$ cat src/rtl/game_timer_ctrl.sv
// -----------------------------------------------------------------------------
// game_timer_ctrl
//
// Game-level controller placed directly after the countdown timer of the
// sliding-puzzle design. It runs the IDLE/RUN/PAUSE/DONE game flow and drives
// the timer's load/enable pins. It detects the end of a game, either by time-up
// at 0:00 or by a solved board. It also registers BCD digits and a low-time
// warning/blink for the seven-segment display stage.
//
// Ports
//   clk           in   system clock, rising edge
//   reset         in   synchronous active-high reset
//   start         in   pulse: IDLE -> RUN, DONE -> IDLE
//   pause_toggle  in   pulse: RUN <-> PAUSE
//   solved        in   pulse: board solved (honoured in RUN only)
//   minute_in     in   live timer minutes (0..9 expected)
//   second_in     in   live timer seconds (0..59 expected)
//   timer_load_n  out  0 = timer holds/loads its preset
//   timer_enable  out  1 = timer counts down
//   state         out  IDLE=0, RUN=1, PAUSE=2, DONE=3 (raw state register)
//   time_up       out  sticky: game ended on 0:00
//   won           out  sticky: game ended by solved
//   warning       out  low remaining time while game active (registered)
//   blink         out  square wave while warning is high
//   min_digit     out  BCD minutes (registered)
//   sec_tens      out  BCD seconds tens (registered)
//   sec_ones      out  BCD seconds ones (registered)
//
// Control inputs are level-sampled single-cycle pulses, synchronous to clk.
// Nothing here edge-detects them: a pulse held high acts again on every edge.
// -----------------------------------------------------------------------------
module game_timer_ctrl #(
  parameter int WARN_SECONDS = 10,
  parameter int BLINK_DIV    = 25000000
) (
  input  logic       clk,
  input  logic       reset,
  input  logic       start,
  input  logic       pause_toggle,
  input  logic       solved,
  input  logic [3:0] minute_in,
  input  logic [5:0] second_in,
  output logic       timer_load_n,
  output logic       timer_enable,
  output logic [1:0] state,
  output logic       time_up,
  output logic       won,
  output logic       warning,
  output logic       blink,
  output logic [3:0] min_digit,
  output logic [3:0] sec_tens,
  output logic [3:0] sec_ones
);

  localparam int             CNT_W     = (BLINK_DIV > 1) ? $clog2(BLINK_DIV) : 1;
  localparam logic [CNT_W-1:0] CNT_RELOAD = CNT_W'(BLINK_DIV - 1);
  localparam logic [9:0]     WARN_LIM  = 10'(WARN_SECONDS);

  typedef enum logic [1:0] {
    S_IDLE  = 2'd0,
    S_RUN   = 2'd1,
    S_PAUSE = 2'd2,
    S_DONE  = 2'd3
  } state_t;

  state_t cur_state, nxt_state;
  logic   won_nxt, time_up_nxt;

  // ---------------------------------------------------------------------------
  // Game FSM
  // ---------------------------------------------------------------------------
  always_ff @(posedge clk) begin
    if (reset) begin
      cur_state <= S_IDLE;
      won       <= 1'b0;
      time_up   <= 1'b0;
    end else begin
      cur_state <= nxt_state;
      won       <= won_nxt;
      time_up   <= time_up_nxt;
    end
  end

  always_comb begin
    nxt_state    = cur_state;
    won_nxt      = won;
    time_up_nxt  = time_up;
    timer_load_n = 1'b1;
    timer_enable = 1'b0;
    case (cur_state)
      S_IDLE: begin
        timer_load_n = 1'b0;
        if (start) nxt_state = S_RUN;
      end
      S_RUN: begin
        timer_enable = 1'b1;
        // A solved board on the very edge time runs out still counts as a win.
        if (solved) begin
          nxt_state = S_DONE;
          won_nxt   = 1'b1;
        end else if (minute_in == 4'd0 && second_in == 6'd0) begin
          // Live inputs: enable drops on this edge so the timer stays at 0:00.
          nxt_state   = S_DONE;
          time_up_nxt = 1'b1;
        end else if (pause_toggle) begin
          nxt_state = S_PAUSE;
        end
      end
      S_PAUSE: begin
        if (pause_toggle) nxt_state = S_RUN;
      end
      S_DONE: begin
        if (start) begin
          nxt_state   = S_IDLE;
          won_nxt     = 1'b0;
          time_up_nxt = 1'b0;
        end
      end
      default: nxt_state = S_IDLE;
    endcase
  end

  assign state = cur_state;

  // ---------------------------------------------------------------------------
  // Display digits and warning
  // ---------------------------------------------------------------------------
  logic [3:0] min_c;
  logic [5:0] sec_c;
  logic [5:0] tens_w, ones_w;
  logic [9:0] total;
  logic       warn_nxt;

  always_comb begin
    min_c  = (minute_in > 4'd9)  ? 4'd9  : minute_in;
    sec_c  = (second_in > 6'd59) ? 6'd59 : second_in;
    tens_w = sec_c / 6'd10;
    ones_w = sec_c % 6'd10;
    // Warning threshold uses the raw (unclamped) inputs.
    total    = ({6'd0, minute_in} * 10'd60) + {4'd0, second_in};
    warn_nxt = ((cur_state == S_RUN) || (cur_state == S_PAUSE)) &&
               (total != 10'd0) && (total <= WARN_LIM);
  end

  always_ff @(posedge clk) begin
    if (reset) begin
      min_digit <= 4'd0;
      sec_tens  <= 4'd0;
      sec_ones  <= 4'd0;
      warning   <= 1'b0;
    end else begin
      min_digit <= min_c;
      sec_tens  <= tens_w[3:0];
      sec_ones  <= ones_w[3:0];
      warning   <= warn_nxt;
    end
  end

  // ---------------------------------------------------------------------------
  // Blink generator
  // blink is cleared on the same edge that warning falls, and the counter
  // only starts counting once warning is already high, so the first rise of
  // blink lands BLINK_DIV edges after warning rises.
  // ---------------------------------------------------------------------------
  logic [CNT_W-1:0] blink_cnt;

  always_ff @(posedge clk) begin
    if (reset) begin
      blink_cnt <= CNT_RELOAD;
      blink     <= 1'b0;
    end else if (!warn_nxt) begin
      blink_cnt <= CNT_RELOAD;
      blink     <= 1'b0;
    end else if (!warning) begin
      blink_cnt <= CNT_RELOAD;
    end else if (blink_cnt == '0) begin
      blink_cnt <= CNT_RELOAD;
      blink     <= ~blink;
    end else begin
      blink_cnt <= blink_cnt - 1'b1;
    end
  end

endmodule

$ cat config.mk
export PLATFORM = ihp-sg13g2
export DESIGN_NAME = game_timer_ctrl
export DESIGN_NICKNAME = d
export VERILOG_FILES = /design/src/rtl/game_timer_ctrl.sv
export SDC_FILE = /design/constraint.sdc
export NUM_CORES = 1
export LEC_CHECK = 0
export ABC_CLOCK_PERIOD_IN_PS = 2200
export BUFFER_PORTS_ARGS = -buffer_cell sg13g2_buf_4
export CORE_UTILIZATION = 60
export DETAILED_ROUTE_END_ITERATION = 10
export GPL_ROUTABILITY_DRIVEN = 0
export GPL_TIMING_DRIVEN = 1
export PLACE_DENSITY = 0.87
export SYNTH_ARGS = -nofsm -noshare
export SYNTH_HDL_FRONTEND = slang
export SYNTH_SLANG_ARGS = --single-unit
$ cat constraint.sdc
create_clock -name clk -period 2.2 [get_ports clk]
set_input_delay 0.11 -clock clk [delete_from_list [all_inputs] [get_ports clk]]
set_output_delay 0.11 -clock clk [all_outputs]
set_load 0.01 [all_outputs]
$ cat ihp-sg13g2_excerpts/config.mk
# Excerpt of ihp-sg13g2/config.mk
# The design's config.mk overrides what is set with ?=.
export DONT_USE_CELLS += \
sg13g2_lgcp_1 \
sg13g2_sighold \
sg13g2_slgcp_1 \
sg13g2_dfrbp_2
export MIN_ROUTING_LAYER    ?= Metal2
export MAX_ROUTING_LAYER    ?= Metal5
$ cat ihp-sg13g2_excerpts/tech.lef
# Excerpt of ihp-sg13g2/lef/sg13g2_tech.lef
LAYER Metal1
  TYPE ROUTING ;
  DIRECTION HORIZONTAL ;
  PITCH 0.42 ;
  WIDTH 0.16 ;
END Metal1
LAYER Metal2
  TYPE ROUTING ;
  DIRECTION VERTICAL ;
  PITCH 0.48 ;
  WIDTH 0.20 ;
END Metal2
LAYER Metal3
  TYPE ROUTING ;
  DIRECTION HORIZONTAL ;
  PITCH 0.42 ;
  WIDTH 0.20 ;
END Metal3
LAYER Metal4
  TYPE ROUTING ;
  DIRECTION VERTICAL ;
  PITCH 0.48 ;
  WIDTH 0.20 ;
END Metal4
LAYER Metal5
  TYPE ROUTING ;
  DIRECTION HORIZONTAL ;
  PITCH 0.42 ;
  WIDTH 0.20 ;
END Metal5
# Excerpt of ihp-sg13g2/lef/sg13g2_stdcell.lef
SITE CoreSite
  CLASS CORE ;
  SIZE 0.48 BY 3.78 ;
END CoreSite
$ cat ihp-sg13g2_excerpts/setRC.tcl
# Excerpt of ihp-sg13g2/setRC.tcl
# kohm/um and pF/um, for estimates until the routed wires are extracted.
set_layer_rc -layer Metal2 -resistance 2.53519E-03 -capacitance 1.69121E-04
set_layer_rc -layer Metal3 -resistance 1.54329E-03 -capacitance 1.82832E-04
set_layer_rc -layer Metal4 -resistance 6.31424E-04 -capacitance 1.66454E-04
set_layer_rc -layer Metal5 -resistance 6.84051E-04 -capacitance 8.57431E-05
set_wire_rc -signal -resistance 2.07259E-03 -capacitance 1.73072E-04
set_wire_rc -clock -resistance 2.48603E-03 -capacitance 1.44812E-04
$ cat ihp-sg13g2_excerpts/cells.lib
/* Parts of the Liberty data used for synthesis and timing (excerpt, values as in the source).
   Cells: for some kinds of gate, the type with the most total area after synthesis (run 1). It also
   covers part of the worst setup path after layout (run 1). Delay tables are given for some arcs of
   that path, cut to the rows and columns near its slews and loads. The other tables are samples,
   cut to their first index points. Everything else is left out. */
/* ihp-sg13g2/lib/sg13g2_stdcell_typ_1p20V_25C.lib */
library (sg13g2_stdcell_typ_1p20V_25C) {
  delay_model : table_lookup;
  capacitive_load_unit (1,pf);
  leakage_power_unit : "1pW";
  time_unit : "1ns";
  voltage_unit : "1V";
  input_threshold_pct_fall : 50;
  input_threshold_pct_rise : 50;
  nom_temperature : 25;
  nom_voltage : 1.2;
  output_threshold_pct_fall : 50;
  output_threshold_pct_rise : 50;
  slew_lower_threshold_pct_fall : 20;
  slew_lower_threshold_pct_rise : 20;
  slew_upper_threshold_pct_fall : 80;
  slew_upper_threshold_pct_rise : 80;
  operating_conditions (sg13g2_stdcell_typ_1p20V_25C) {
    process : 1;
    temperature : 25;
    voltage : 1.2;
  }
  lu_table_template (TIMING_DELAY_7x7ds1) {
    variable_1 : input_net_transition;
    variable_2 : total_output_net_capacitance;
  }
  power_lut_template (passive_POWER_7x1ds1) {
    variable_1 : input_transition_time;
  }
  cell (sg13g2_a21oi_1) {
    area : 9.072;
    cell_leakage_power : 114.477;
    pin (Y) {
      direction : "output";
      function : "!((A1*A2)+B1)";
    }
    pin (A1) {
      direction : "input";
      capacitance : 0.00301392;
    }
    pin (A2) {
      direction : "input";
      capacitance : 0.00304949;
    }
    pin (B1) {
      direction : "input";
      capacitance : 0.00287829;
    }
  }
  cell (sg13g2_buf_1) {
    area : 7.2576;
    pin (X) {
      direction : "output";
      function : "A";
      timing () {
        related_pin : "A";
        timing_sense : positive_unate;
        timing_type : combinational;
        cell_rise (TIMING_DELAY_7x7ds1) {
          index_1 ("0.174, 0.3294, 0.6408");
          index_2 ("0.0234, 0.039");
          values ( \
            "0.170779, 0.214343", \
            "0.202704, 0.246186", \
            "0.249008, 0.292117" \
          );
        }
      }
    }
    pin (A) {
      direction : "input";
      capacitance : 0.00226339;
    }
  }
  cell (sg13g2_buf_4) {
    area : 14.5152;
    pin (X) {
      direction : "output";
      function : "A";
      timing () {
        related_pin : "A";
        timing_sense : positive_unate;
        timing_type : combinational;
        cell_fall (TIMING_DELAY_7x7ds1) {
          index_1 ("0.0186, 0.0966, 0.174");
          index_2 ("0.001, 0.0936");
          values ( \
            "0.0624446, 0.126646", \
            "0.0998451, 0.165055", \
            "0.124525, 0.191821" \
          );
        }
      }
    }
    pin (A) {
      direction : "input";
      capacitance : 0.00370215;
    }
  }
  cell (sg13g2_dfrbpq_1) {
    area : 48.9888;
    cell_leakage_power : 510.516;
    pin (Q) {
      direction : "output";
      function : "IQ";
    }
    pin (CLK) {
      direction : "input";
      capacitance : 0.00276968;
      internal_power () {
        rise_power (passive_POWER_7x1ds1) {
          index_1 ("0.0186, 0.0966");
          values ( \
            "0.0110468, 0.0106605" \
          );
        }
      }
    }
    pin (D) {
      direction : "input";
      capacitance : 0.00141962;
    }
    pin (RESET_B) {
      direction : "input";
      capacitance : 0.00508666;
    }
    ff (IQ,IQN) {
      clear : "RESET_B'";
      clocked_on : "CLK";
      next_state : "D";
    }
  }
  cell (sg13g2_dlygate4sd3_1) {
    area : 16.3296;
    pin (X) {
      direction : "output";
      function : "A";
      timing () {
        related_pin : "A";
        timing_sense : positive_unate;
        timing_type : combinational;
        cell_fall (TIMING_DELAY_7x7ds1) {
          index_1 ("0.0186, 0.0966");
          index_2 ("0.001, 0.0234");
          values ( \
            "0.35893, 0.437052", \
            "0.402075, 0.480173" \
          );
        }
      }
    }
    pin (A) {
      direction : "input";
      capacitance : 0.00150175;
    }
  }
  cell (sg13g2_nand4_1) {
    area : 10.8864;
    pin (Y) {
      direction : "output";
      function : "!(A*B*C*D)";
      timing () {
        related_pin : "C";
        timing_sense : negative_unate;
        timing_type : combinational;
        cell_fall (TIMING_DELAY_7x7ds1) {
          index_1 ("0.0966, 0.174");
          index_2 ("0.001, 0.0234");
          values ( \
            "0.10484, 0.287102", \
            "0.122763, 0.31317" \
          );
        }
      }
    }
    pin (A) {
      direction : "input";
      capacitance : 0.00287103;
    }
    pin (B) {
      direction : "input";
      capacitance : 0.00301034;
    }
    pin (C) {
      direction : "input";
      capacitance : 0.00302907;
    }
    pin (D) {
      direction : "input";
      capacitance : 0.00299934;
    }
  }
  cell (sg13g2_nor3_1) {
    area : 9.072;
    cell_leakage_power : 95.0841;
    pin (Y) {
      direction : "output";
      function : "!(A+B+C)";
    }
    pin (A) {
      direction : "input";
      capacitance : 0.00301098;
    }
    pin (B) {
      direction : "input";
      capacitance : 0.00302226;
    }
    pin (C) {
      direction : "input";
      capacitance : 0.00289876;
    }
  }
  cell (sg13g2_nor4_1) {
    area : 10.8864;
    pin (Y) {
      direction : "output";
      function : "!(A+B+C+D)";
      timing () {
        related_pin : "B";
        timing_sense : negative_unate;
        timing_type : combinational;
        cell_rise (TIMING_DELAY_7x7ds1) {
          index_1 ("0.0186, 0.0966");
          index_2 ("0.001, 0.0234");
          values ( \
            "0.110973, 0.377816", \
            "0.136035, 0.404107" \
          );
        }
      }
    }
    pin (A) {
      direction : "input";
      capacitance : 0.00298675;
    }
    pin (B) {
      direction : "input";
      capacitance : 0.003003;
    }
    pin (C) {
      direction : "input";
      capacitance : 0.00297233;
    }
    pin (D) {
      direction : "input";
      capacitance : 0.00283259;
    }
  }
  cell (sg13g2_o21ai_1) {
    area : 9.072;
    cell_leakage_power : 126.64;
    pin (Y) {
      direction : "output";
      function : "!((A1+A2)*B1)";
    }
    pin (A1) {
      direction : "input";
      capacitance : 0.00337155;
    }
    pin (A2) {
      direction : "input";
      capacitance : 0.0033406;
    }
    pin (B1) {
      direction : "input";
      capacitance : 0.00320963;
    }
  }
  cell (sg13g2_or2_1) {
    area : 9.072;
    pin (X) {
      direction : "output";
      function : "(A+B)";
      timing () {
        related_pin : "B";
        timing_sense : positive_unate;
        timing_type : combinational;
        cell_fall (TIMING_DELAY_7x7ds1) {
          index_1 ("0.0186, 0.0966");
          index_2 ("0.001, 0.0234, 0.039");
          values ( \
            "0.0860163, 0.150795, 0.186651", \
            "0.117977, 0.183621, 0.219802" \
          );
        }
      }
    }
    pin (A) {
      direction : "input";
      capacitance : 0.00246875;
    }
    pin (B) {
      direction : "input";
      capacitance : 0.00229712;
    }
  }
  cell (sg13g2_xnor2_1) {
    area : 14.5152;
    cell_leakage_power : 194.767;
    pin (Y) {
      direction : "output";
      function : "!(A^B)";
    }
    pin (A) {
      direction : "input";
      capacitance : 0.00562179;
    }
    pin (B) {
      direction : "input";
      capacitance : 0.00508831;
    }
  }
}
Yosys cells after proc, flatten, opt, wreduce, memory -nomap -nowiden
Index checks and enable logic that the tools add are counted.
{ "totals": {"regBits": 43, "input_bits": 15, "output_inout_bits": 20, "wordCells": 65} }
{ "op_classes": {"n_addsub": 2, "n_mul": 1, "div_mod_pow": 2, "order_cmp": 3, "eq_ne": 10, "muxes": 17, "bitwise_logic": 3, "reduce_logical": 17} }
{ "ops": {"columns": ["op", "n"], "rows": [
  ["25-bit zero test", 1],
  ["25-bit by 1-bit subtractor with 25-bit output (second input constant)", 1],
  ["2-bit 2-to-1 mux", 6],
  ["2-bit != test (second input constant)", 6],
  ["10-bit by 6-bit adder with 10-bit output", 1],
  ["10-bit by 4-bit <= comparator with 1-bit output (second input constant)", 1],
  ["10-bit nonzero test", 1],
  ["4-bit by 4-bit multiplier with 8-bit output (second input constant)", 1],
  ["2-bit one-hot mux with 4 select lines", 1],
  ["4-bit AND reduction", 2],
  ["6-bit by 4-bit divider with 6-bit output (second input constant)", 1],
  ["6-bit greater-than comparator (second input constant)", 1],
  ["6-bit zero test", 1],
  ["6-bit by 4-bit modulo with 6-bit output (second input constant)", 1],
  ["1-bit 2-to-1 mux", 6],
  ["6-bit 2-to-1 mux", 1],
  ["2-bit equality test (second input constant)", 2],
  ["4-bit greater-than comparator (second input constant)", 1],
  ["4-bit zero test", 1],
  ["4-bit 2-to-1 mux", 1],
  ["4-bit != test (second input constant)", 1],
  ["1-bit one-hot mux with 2 select lines", 2],
  ["2-bit OR reduction", 2],
  ["4-bit OR reduction", 1],
  ["other kinds (8)", 12]
]} }

Logic depth before layout (Yosys ltp)
Gate-level depths: netlist (run 1).
{ "logic_depth": {"depth_word": 7, "depth_mapped": 8, "mapped_depth_nobuf": 5} }

Worst setup path after synthesis (run 1)
Ideal clock, no wire load.
{ "synth_path": {"path_type": "reg2reg", "start": "reg blink_cnt[0]", "end": "reg blink_cnt[4]", "arrival_ps": 1118, "required_ps": 2083, "setup_slack_ps": 965, "stages_incl_launch_ff": 9, "period_less_slack_ps": 1235, "cell_sequence": "dfrbpq_1 -> or4_1 -> buf_4 -> or3_1 -> buf_4 -> nor3_2 -> or4_1 -> buf_8 -> or3_1"} }
{ "synth_via": {"elab_chain_cells": 2, "word_cells_on_any_way": 3} }
{ "synth_rtl": {"columns": ["element", "line", "source"], "rows": [
  ["start: declaration", "165", "logic [CNT_W-1:0] blink_cnt;"],
  ["start signal: assignment", "180", "blink_cnt <= blink_cnt - 1'b1;"],
  ["branches (longest 2 deep; another with 25-bit by 1-bit subtractor with 25-bit output)", null, null]
]} }
Several ways; the timed one is not identified.
A chain may end at the register's enable or synchronous reset.

Worst setup path after layout (run 1)
{ "layout_path": {"start": "in reset", "end": "reg blink_cnt[12]"} }
{ "layout_via": {"elab_chain_cells": 1} }
{ "layout_rtl": {"columns": ["element", "line", "source"], "rows": [
  ["start: declaration", "37", "input logic reset,"],
  ["4-bit OR reduction (no source line)", null, null]
]} }
No other way between the ends.

Use of the excerpt's cells after synthesis (run 1)
{ "synth_cell_usage": {"columns": ["cell", "n", "total_area_um2"], "rows": [
  ["dfrbpq_1", 42, 2057.5],
  ["xnor2_1", 16, 232.2],
  ["a21oi_1", 17, 154.2],
  ["nor3_1", 16, 145.2],
  ["o21ai_1", 16, 145.2],
  ["nand4_1", 11, 119.8],
  ["or2_1", 7, 63.5],
  ["nor4_1", 5, 54.4],
  ["buf_1", 6, 43.5],
  ["buf_4", 2, 29.0],
  ["other types (21)", 119, 1177.4],
  ["all cells", 257, 4222.0]
]} }

Worst setup path after layout (run 1), arc by arc
Loads are pin plus wire capacitance. Wire resistance can move a delay away from a plain table lookup.
{ "layout_launch": {"path_type": "in2reg", "input_arrival_ns": 0.1100} }
{ "layout_arcs": {"columns": ["cell", "arc", "edges", "input_wire_delay_ns", "in_slew_ns", "load_cap_pF", "arc_delay_ns", "out_arrival_ns"], "rows": [
  ["dlygate4sd3_1", "A->X", "fall->fall", 0.0000, 0.0000, 0.0040, 0.3590, 0.4691],
  ["buf_4", "A->X", "fall->fall", 0.0000, 0.0396, 0.0253, 0.0894, 0.5584],
  ["or2_1", "B->X", "fall->fall", 0.0003, 0.0335, 0.0116, 0.1227, 0.6814],
  ["nor4_1", "B->Y", "fall->rise", 0.0001, 0.0517, 0.0113, 0.2450, 0.9264],
  ["nand3_1", "C->Y", "rise->fall", 0.0002, 0.2411, 0.0089, 0.1665, 1.0931],
  ["nor4_2", "D->Y", "fall->rise", 0.0001, 0.1140, 0.0217, 0.2177, 1.3108],
  ["buf_1", "A->X", "rise->rise", 0.0002, 0.2376, 0.0376, 0.2234, 1.5344],
  ["nand4_1", "C->Y", "rise->fall", 0.0003, 0.1593, 0.0024, 0.1313, 1.6660]
]} }
{ "layout_path_end": {"arrival_ns": 1.6660, "required_ns": 2.2897, "setup_slack_ns": 0.6238} }

==> impl_metrics.tcl, run 1 <==
set metrics [dict create \
    status "completed" \
    cts_tree "done" \
    final_util 0.777 \
    grt_pass1_vias 1952 \
    setup-violations-final 0 \
    place_hpwl_um 5280 \
    dieArea_um2 14100 \
    diodes 0 \
    cp.arrival_ps 1670 \
    min_path_type "input port to flop" \
    core_area_um2 6630 \
    rsz0062_at_grt "false" \
    synth_cells 257 \
    htree_levels 3 \
    switching_share 0.167 \
    drv_cap 0 \
    post_synth_instance_area_um2 4220 \
    gr-total-overflow 0 \
    postCtsSetupBuffers 0 \
    p_sw_mw 0.246 \
    root_buffer "buf_4" \
    final_cell_mix "dfrbpq_1, tiehi, buf_4" \
    synth-seq-area-share 0.487 \
    finalSetupTns_ps 0 \
    synth.area.top_cells "dfrbpq_1, xnor2_1, a21oi_1" \
    slew-limit-headroom 0.889 \
    power_density_nw_per_um2 285 \
    clk_latency_ps 230 \
    fin_crit_ps 1580 \
    hold_viol 0 \
    die_width_um 119 \
    cts.path.max_buffers 2 \
    nets 359 \
    core.rowCount 21 \
    drc_errors 0 \
    antenna_found_initial 0 \
    clk_pin_slew_ps 40 \
    finalMaxSlewViolations 0 \
    nWellTaps 0 \
    cts_sinks 42 \
    drt_iter0_drc 77 \
    vdd_ir_drop_max_mv 1.71 \
    p_int_mw 1.22 \
    areaGrowthSynthToFinish_pct 22.0 \
    initial_core_util 0.637 \
    yosysTopAreaCellShare 0.487 \
    max_freq_mhz 634 \
    finalCritPeriodShare 0.716 \
    grt_start_max_net_pins 9 \
    yosys_most_used_dff "dfrbpq_1" \
    p_comb_frac 0.091 \
    cts_buffers 9 \
    drtPass1Iterations 4 \
    worst-path-max-fanout 8 \
    io_pins 35 \
    yosys_warnings 1 \
    io_buffer_count 33 \
    layout-drive-gt1-share 0.144 \
    drv_fanout 0 \
    die_height_um 119 \
    criticalPathCategory "input port to flop" \
    power_frac_seq 0.688 \
    detail-route-antenna-nets 0 \
    avgViaCountPerCell 5.47 \
    skew_ps 6.53 \
    power_leakage_nw 124 \
    routed_wl_um 6760 \
    grtUsageTotal 0.0723 \
    grt_pass1_wl_um 11500 \
    synth_seq_cells 42 \
    crit_path_end_kind "flop" \
    syn_area_per_cell_um2 16.4 \
    synth_cell_types 31 \
    vias 1903 \
    start_kind "input port" \
    tightestPinTransition_ps 278 \
    wl_per_cell_um 19.4 \
    synth_top_cell_by_area "dfrbpq_1" \
    crit_required_ps 2290 \
    clkPwrFrac 0.222 \
]
## power by group through the flow
stage	Clock [mW]	Combinational, mW	Sequential, mW
floorplan	0	0.0699	1.02
global placement	0	0.129	1.02
detailed placement	0	0.130	1.02
CTS	0.339	0.131	1.01
global route	0.376	0.149	1.01
finish	0.325	0.133	1.01
## layout make-up
cell class	instances	area (um2)
sequential	42	2060
multi-input combinational	189	1960
fill	276	1480
timing repair buffer	47	590
tie	43	312
clock buffer	9	131
inverter	12	65.3
clock inverter	6	32.7
## logic make-up (layout without fill, tap and decap cells)
family                    Yosys count  count (layout)  synth area share
xor gates and xnor gates           22              22            0.0756
and+or+nand+nor                   127             127             0.299
buffers and inverters              24              74            0.0447
AOI/OAI and AO/OA                  40              40            0.0902
DFF                                42              42             0.487
other                               2              43           0.00344
## routing by layer
metal / vias up / routed length [um] / GRT usage
Metal5: - / 0 / 0
Metal4: 0 / 144 / 0
Metal3: 31 / 2850 / 0.107
Metal2: 810 / 3760 / 0.193
Metal1: 1062 / - / -
## path summary, 6_finish.rpt
check,endpoint,cells after the start,from,slack [ps]
setup reg to reg,blink,6,blink_cnt[0],720
hold / removal,min_digit[3],2,minute_in[3],60
setup / recovery,blink_cnt[12],8,reset,620
hold reg to reg,time_up,2,time_up,300
## stage by stage
stage	hold WS [ps]	power, mW	area [um2]	std cells	setup WS [ps]
after floorplan	194	1.09	4520	298	965
after global placement	260	1.15	4970	332	770
after detailed placement	264	1.15	4970	332	753
after CTS	15.6	1.48	5130	347	705
after global routing	38.0	1.53	5150	348	561
final	57.2	1.47	5150	348	624
## critical path, stage by stage
cell	delay (ps)
dlygate4sd3_1	360
buf_4	90
or2_1	120
nor4_1	240
nand3_1	170
nor4_2	220
buf_1	220
nand4_1	130
## cell usage after synthesis, drive strengths merged, types with 6 or more instances
cell	count
xor2	6
nor3	20
inv	12
dfrbpq	42
nor2b	14
nand3	14
nand2	11
nor2	16
buf	12
o21ai	16
nand2b	9
xnor2	16
nand4	11
or4	6
a21oi	17
or2	7
nor4	8
## registers in the layout (all words and copies together), names as in the netlist
name       flops
state          2
blink_cnt     25
won            1
warning        1
time_up        1
sec_ones       4
sec_tens       3
min_digit      4
blink          1
## timing repair
item | CTS | global route
resized for setup | 0 | 0
hold endpoints to repair | 0 | 1
hold buffers | 0 | 1
Power figures use the tool's default switching activity.
==> run 2: changes to the inputs <==
==> config.mk (replaced) <==
export PLATFORM = ihp-sg13g2
export DESIGN_NAME = game_timer_ctrl
export DESIGN_NICKNAME = d
export VERILOG_FILES = /design/src/rtl/game_timer_ctrl.sv
export SDC_FILE = /design/constraint.sdc
export NUM_CORES = 1
export LEC_CHECK = 0
export ABC_CLOCK_PERIOD_IN_PS = 1410
export BUFFER_PORTS_ARGS = -buffer_cell sg13g2_buf_4
export CORE_UTILIZATION = 52
export DETAILED_ROUTE_END_ITERATION = 10
export GPL_ROUTABILITY_DRIVEN = 0
export GPL_TIMING_DRIVEN = 1
export PLACE_DENSITY = 0.8
export SYNTH_ARGS = -nofsm -noshare
export SYNTH_HDL_FRONTEND = slang
export SYNTH_SLANG_ARGS = --single-unit
==> constraint.sdc (replaced) <==
create_clock -name clk -period 1.41 [get_ports clk]
set_input_delay 0.0705 -clock clk [delete_from_list [all_inputs] [get_ports clk]]
set_output_delay 0.0705 -clock clk [all_outputs]
set_load 0.01 [all_outputs]
==> run 2 against run 1 <==
Worst setup slack got worse by 560 ps; global-route usage fell by 0.68 points; clock power rose by 55%; sequential share of layout area fell by 0.57 points; largest cell class unchanged; highest routed layer unchanged.
==> impl_metrics.tcl, run 2 (synthesis results as in run 1) <==
set metrics [dict create \
    min_path_type "input port to flop" \
    die_height_um 125 \
    antenna_found_initial 0 \
    initial_core_util 0.541 \
    crit_required_ps 1510 \
    diodes 0 \
    drv_fanout 0 \
    wl_per_cell_um 20.0 \
    multi_input_area_um2 1970 \
    dpl_cell_area_um2 5020 \
    dieArea_um2 15700 \
    hold_viol 0 \
    core_area_um2 7800 \
    pre_cts_ws_ps 63.4 \
    routed_wl_um 7110 \
    place_hpwl_um 5570 \
    slowest_delay_ps 260 \
    critPathBufInv 1 \
    dp_cells 338 \
    stdcell_area_um2 5220 \
    cts_tree "done" \
    drtPass1Iterations 4 \
    cts_sinks 42 \
    nets 366 \
    rsz0062_at_grt "false" \
    critPathSlowestCell "or4_1" \
    cp.arrival_ps 1440 \
    status "completed" \
    io_pins 35 \
    areaGrowthSynthToFinish_pct 23.7 \
    nWellTaps 0 \
    avgViaCountPerCell 5.45 \
    max_freq_mhz 742 \
    detail-route-antenna-nets 0 \
    vdd_ir_drop_max_mv 2.95 \
    cts_buffers 9 \
    setup_slack_ps 62.4 \
    grt_pass1_vias 1929 \
    drt_iter0_drc 78 \
    clk_pin_slew_ps 50 \
    layoutNonFillerInstCount 355 \
    criticalPathCategory "flop to flop" \
    io_buffer_count 33 \
    grt_pass1_wl_um 11500 \
    slew-limit-headroom 0.886 \
    vias 1936 \
    skew_ps 5.70 \
    die_width_um 125 \
    crit_family "simple AND/OR/NAND/NOR gates" \
    top_regs "blink_cnt x25, min_digit x4, sec_ones x4" \
    final_cell_mix "dfrbpq_1, tiehi, buf_4" \
    fin_crit_ps 1350 \
    clk_latency_ps 220 \
    htree_levels 3 \
    power_leakage_nw 180 \
    drv_cap 0 \
    largest_reg_flops 25 \
    regArea_um2 2060 \
    tightestPinTransition_ps 285 \
    worst-path-max-fanout 6 \
    crit_path_end_kind "flop" \
    grt_start_max_net_pins 9 \
    gr-total-overflow 0 \
    drc_errors 0 \
    setup-violations-final 0 \
    fillers 424 \
    largest-register "blink_cnt" \
    grtUsageTotal 0.0655 \
    finalCritPeriodShare 0.956 \
    path_cells "or4_1, or3_2, buf_1, nor3_1, xnor2_1, nand3_1" \
    finalMaxSlewViolations 0 \
    power_mw 2.29 \
    power_density_nw_per_um2 439 \
    start_kind "flop" \
    finalSetupTns_ps 0 \
    core.rowCount 23 \
    layout-drive-gt1-share 0.149 \
    root_buffer "buf_4" \
    cts.path.max_buffers 2 \
]
-- run 2: cell count changes in the layout (fill, tap and decap cells not counted), sizes merged --
| cell | before | now |
|---|---|---|
| dlygate4sd3 | 1 | 2 |
| buf | 55 | 61 |
-- run 2: cell type report --
class	count	area share
Timing Repair Buffer	54	0.125
Tie cell	43	0.0597
Sequential cell	42	0.394
Multi-Input combinational cell	189	0.378
Clock buffer	9	0.0250
Clock inverter	6	0.00625
Inverter	12	0.0125
-- run 2: per-stage QoR --
stage / hold slack [ps] / util
6_report: 18.7 / 0.669
5_1_grt: 7.84 / 0.669
4_1_cts: 2.83 / 0.664
3_5_place_dp: 242 / 0.643
3_3_place_gp: 237 / 0.643
2_1_floorplan: 154 / -
-- run 2: routing by layer --
metal   GRT usage  share of wire  wire, um  vias up
Metal1          -              -         -     1079
Metal2      0.180           0.53      3800      813
Metal3     0.0934           0.43      3090       44
Metal4          0          0.031       220        0
Metal5          0              0         0        -
-- run 2: what timing repair did --
| action | CTS | global route |
|---|---|---|
| hold endpoints to repair | 0 | 3 |
| resized for setup | 0 | 2 |
| setup buffers | 0 | 0 |
| hold buffers | 0 | 2 |
| setup endpoints to repair | 0 | 4 |
-- run 2: power by group --
group          switching, mW  internal [mW]  total (mW)
clock                  0.257          0.247       0.504
combinational          0.118         0.0979       0.216
sequential           0.00571           1.57        1.57
total                  0.381           1.91        2.29
-- run 2: worst reg2reg max path, stage by stage, from the launching register on --
cell and delay, ps:
dfrbpq_1 220, or4_1 260, or3_2 230, buf_1 130, nor3_1 160, xnor2_1 130, nand3_1 90
-- run 2: worst paths after layout --
check	from	end	slack, ps	cells past startpoint
min reg2reg	time_up	time_up	300	2
min	minute_in[2]	min_digit[2]	20	3
max reg2reg	blink_cnt[1]	blink_cnt[20]	60	6
max	blink_cnt[1]	blink_cnt[20]	60	6
==> run 3: changes to the inputs <==
--- a/config.mk
+++ b/config.mk
@@ -7,6 +7,7 @@
 export LEC_CHECK = 0
 export ABC_CLOCK_PERIOD_IN_PS = 1410
 export BUFFER_PORTS_ARGS = -buffer_cell sg13g2_buf_4
+export CORE_MARGIN = 35
 export CORE_UTILIZATION = 52
 export DETAILED_ROUTE_END_ITERATION = 10
 export GPL_ROUTABILITY_DRIVEN = 0
==> run 3 against run 2 <==
Power up 1.1%; utilization up 0.98 points; critical path depth unchanged; die area up 64%; non-clock buffer count up 5; sequential share of layout area down 0.57 points; clock power up 4.0%; clock-buffer cell count unchanged; worst setup slack better by 18 ps; global-route usage down 2.2 points; worst hold slack better by 3.6 ps; design area up 1.5%; critical endpoint is now blink_cnt[24]; largest cell class unchanged.
==> impl_metrics.tcl, run 3 (synthesis results as in run 1) <==
set metrics [dict create \
    status "completed" \
    setup-violations-final 0 \
    core_area_um2 7800 \
    power_density_nw_per_um2 437 \
    nets 371 \
    cp.arrival_ps 1430 \
    avgViaCountPerCell 5.48 \
    slew-limit-headroom 0.886 \
    place_hpwl_um 6240 \
    fillers 397 \
    htree_levels 3 \
    nWellTaps 0 \
    finalMaxSlewViolations 0 \
    fin_crit_ps 1330 \
    io_buffer_count 33 \
    drtPass1Iterations 4 \
    areaGrowthSynthToFinish_pct 25.5 \
    finalSetupTns_ps 0 \
    drv_fanout 0 \
    detail-route-antenna-nets 0 \
    routed_wl_um 7950 \
    start_kind "flop" \
    worst-path-max-fanout 7 \
    dieArea_um2 25600 \
    p_sw_mw 0.404 \
    final_cell_mix "dfrbpq_1, tiehi, buf_4" \
    setup_slack_ps 80.2 \
    vias 1973 \
    p_int_mw 1.91 \
    finalCritPeriodShare 0.943 \
    whs_ps 22.2 \
    power_leakage_nw 184 \
    skew_ps 4.03 \
    cts_sinks 42 \
    grt_start_max_net_pins 9 \
    p_comb_frac 0.096 \
    wl_per_cell_um 22.1 \
    initial_core_util 0.541 \
    worstRegToRegCells 6 \
    max_freq_mhz 752 \
    io_pins 35 \
    top_regs "blink_cnt x25, min_digit x4, sec_ones x4" \
    rsz0062_at_grt "false" \
    regArea_um2 2060 \
    crit_required_ps 1510 \
    cts.path.max_buffers 2 \
    drv_cap 0 \
    die_width_um 160 \
    root_buffer "buf_4" \
    hold_viol 0 \
    power_frac_seq 0.678 \
    grtUsageTotal 0.0436 \
    min_path_type "input port to flop" \
    gr-total-overflow 0 \
    largest_reg_flops 25 \
    diodes 0 \
    clk_pin_slew_ps 40 \
    switching_share 0.174 \
    grt_pass1_vias 2017 \
    grt_pass1_wl_um 12700 \
    largest-register "blink_cnt" \
    clk_latency_ps 230 \
    hold_depth 3 \
    die_height_um 160 \
    clkPwrFrac 0.226 \
    cts_tree "done" \
    drc_errors 0 \
    criticalPathCategory "flop to flop" \
    core.rowCount 23 \
    layout-drive-gt1-share 0.150 \
    cts_buffers 9 \
    drt_iter0_drc 162 \
    tightestPinTransition_ps 285 \
    antenna_found_initial 0 \
    vdd_ir_drop_max_mv 13.1 \
    pre_cts_ws_ps 52.2 \
    multi_input_area_um2 1980 \
    crit_path_end_kind "flop" \
]
run 3: repair_timing:
action | CTS | global route
setup buffers | 0 | 1
endpoints found under the setup margin | 0 | 11
endpoints found under the hold margin | 5 | 1
hold buffers | 3 | 1
gates resized for setup | 0 | 3
run 3: path summary, 6_finish.rpt:
path	from	endpoint	slack, ps
setup / recovery	blink_cnt[7]	blink_cnt[24]	80
hold / removal	minute_in[2]	min_digit[2]	20
setup reg to reg	blink_cnt[7]	blink_cnt[24]	80
hold reg to reg	time_up	time_up	290
run 3: worst max-delay path, stage by stage (launching register included):
cell	delay [ps]
dfrbpq_1	200
or4_1	270
or3_1	210
buf_2	140
nor4_2	150
xnor2_1	120
nand4_1	110
run 3: area by class of cell:
| class | instances | area share |
|---|---|---|
| clock buffer | 9 | 0.0246 |
| clock inverter | 6 | 0.00616 |
| inverter | 12 | 0.0123 |
| multi-input combinational | 189 | 0.374 |
| sequential | 42 | 0.388 |
| tie | 43 | 0.0589 |
| timing repair buffer | 59 | 0.136 |
run 3: layer usage:
layer	vias to the layer above	track usage	wire length [um]
Metal5	-	0	0
Metal4	0	0	190
Metal3	26	0.0603	3230
Metal2	853	0.120	4530
Metal1	1094	-	-
run 3: stage by stage:
| stage | area (um2) | power, mW | utilization | std cells |
|---|---|---|---|---|
| final | 5300 | 2.32 | 0.679 | 360 |
| after global routing | 5300 | 2.41 | 0.679 | 360 |
| after CTS | 5250 | 2.33 | 0.672 | 359 |
| after detailed placement | 5030 | 1.80 | 0.645 | 341 |
| after global placement | 5030 | 1.80 | 0.645 | 341 |
| after floorplan | 4520 | 1.70 | - | 298 |
run 3: power groups by stage:
stage	clock [mW]	sequential (mW)	combinational, mW
after floorplan	0	1.60	0.109
after global placement	0	1.59	0.209
after detailed placement	0	1.59	0.212
after CTS	0.544	1.57	0.218
after global routing	0.596	1.57	0.248
final	0.524	1.57	0.223
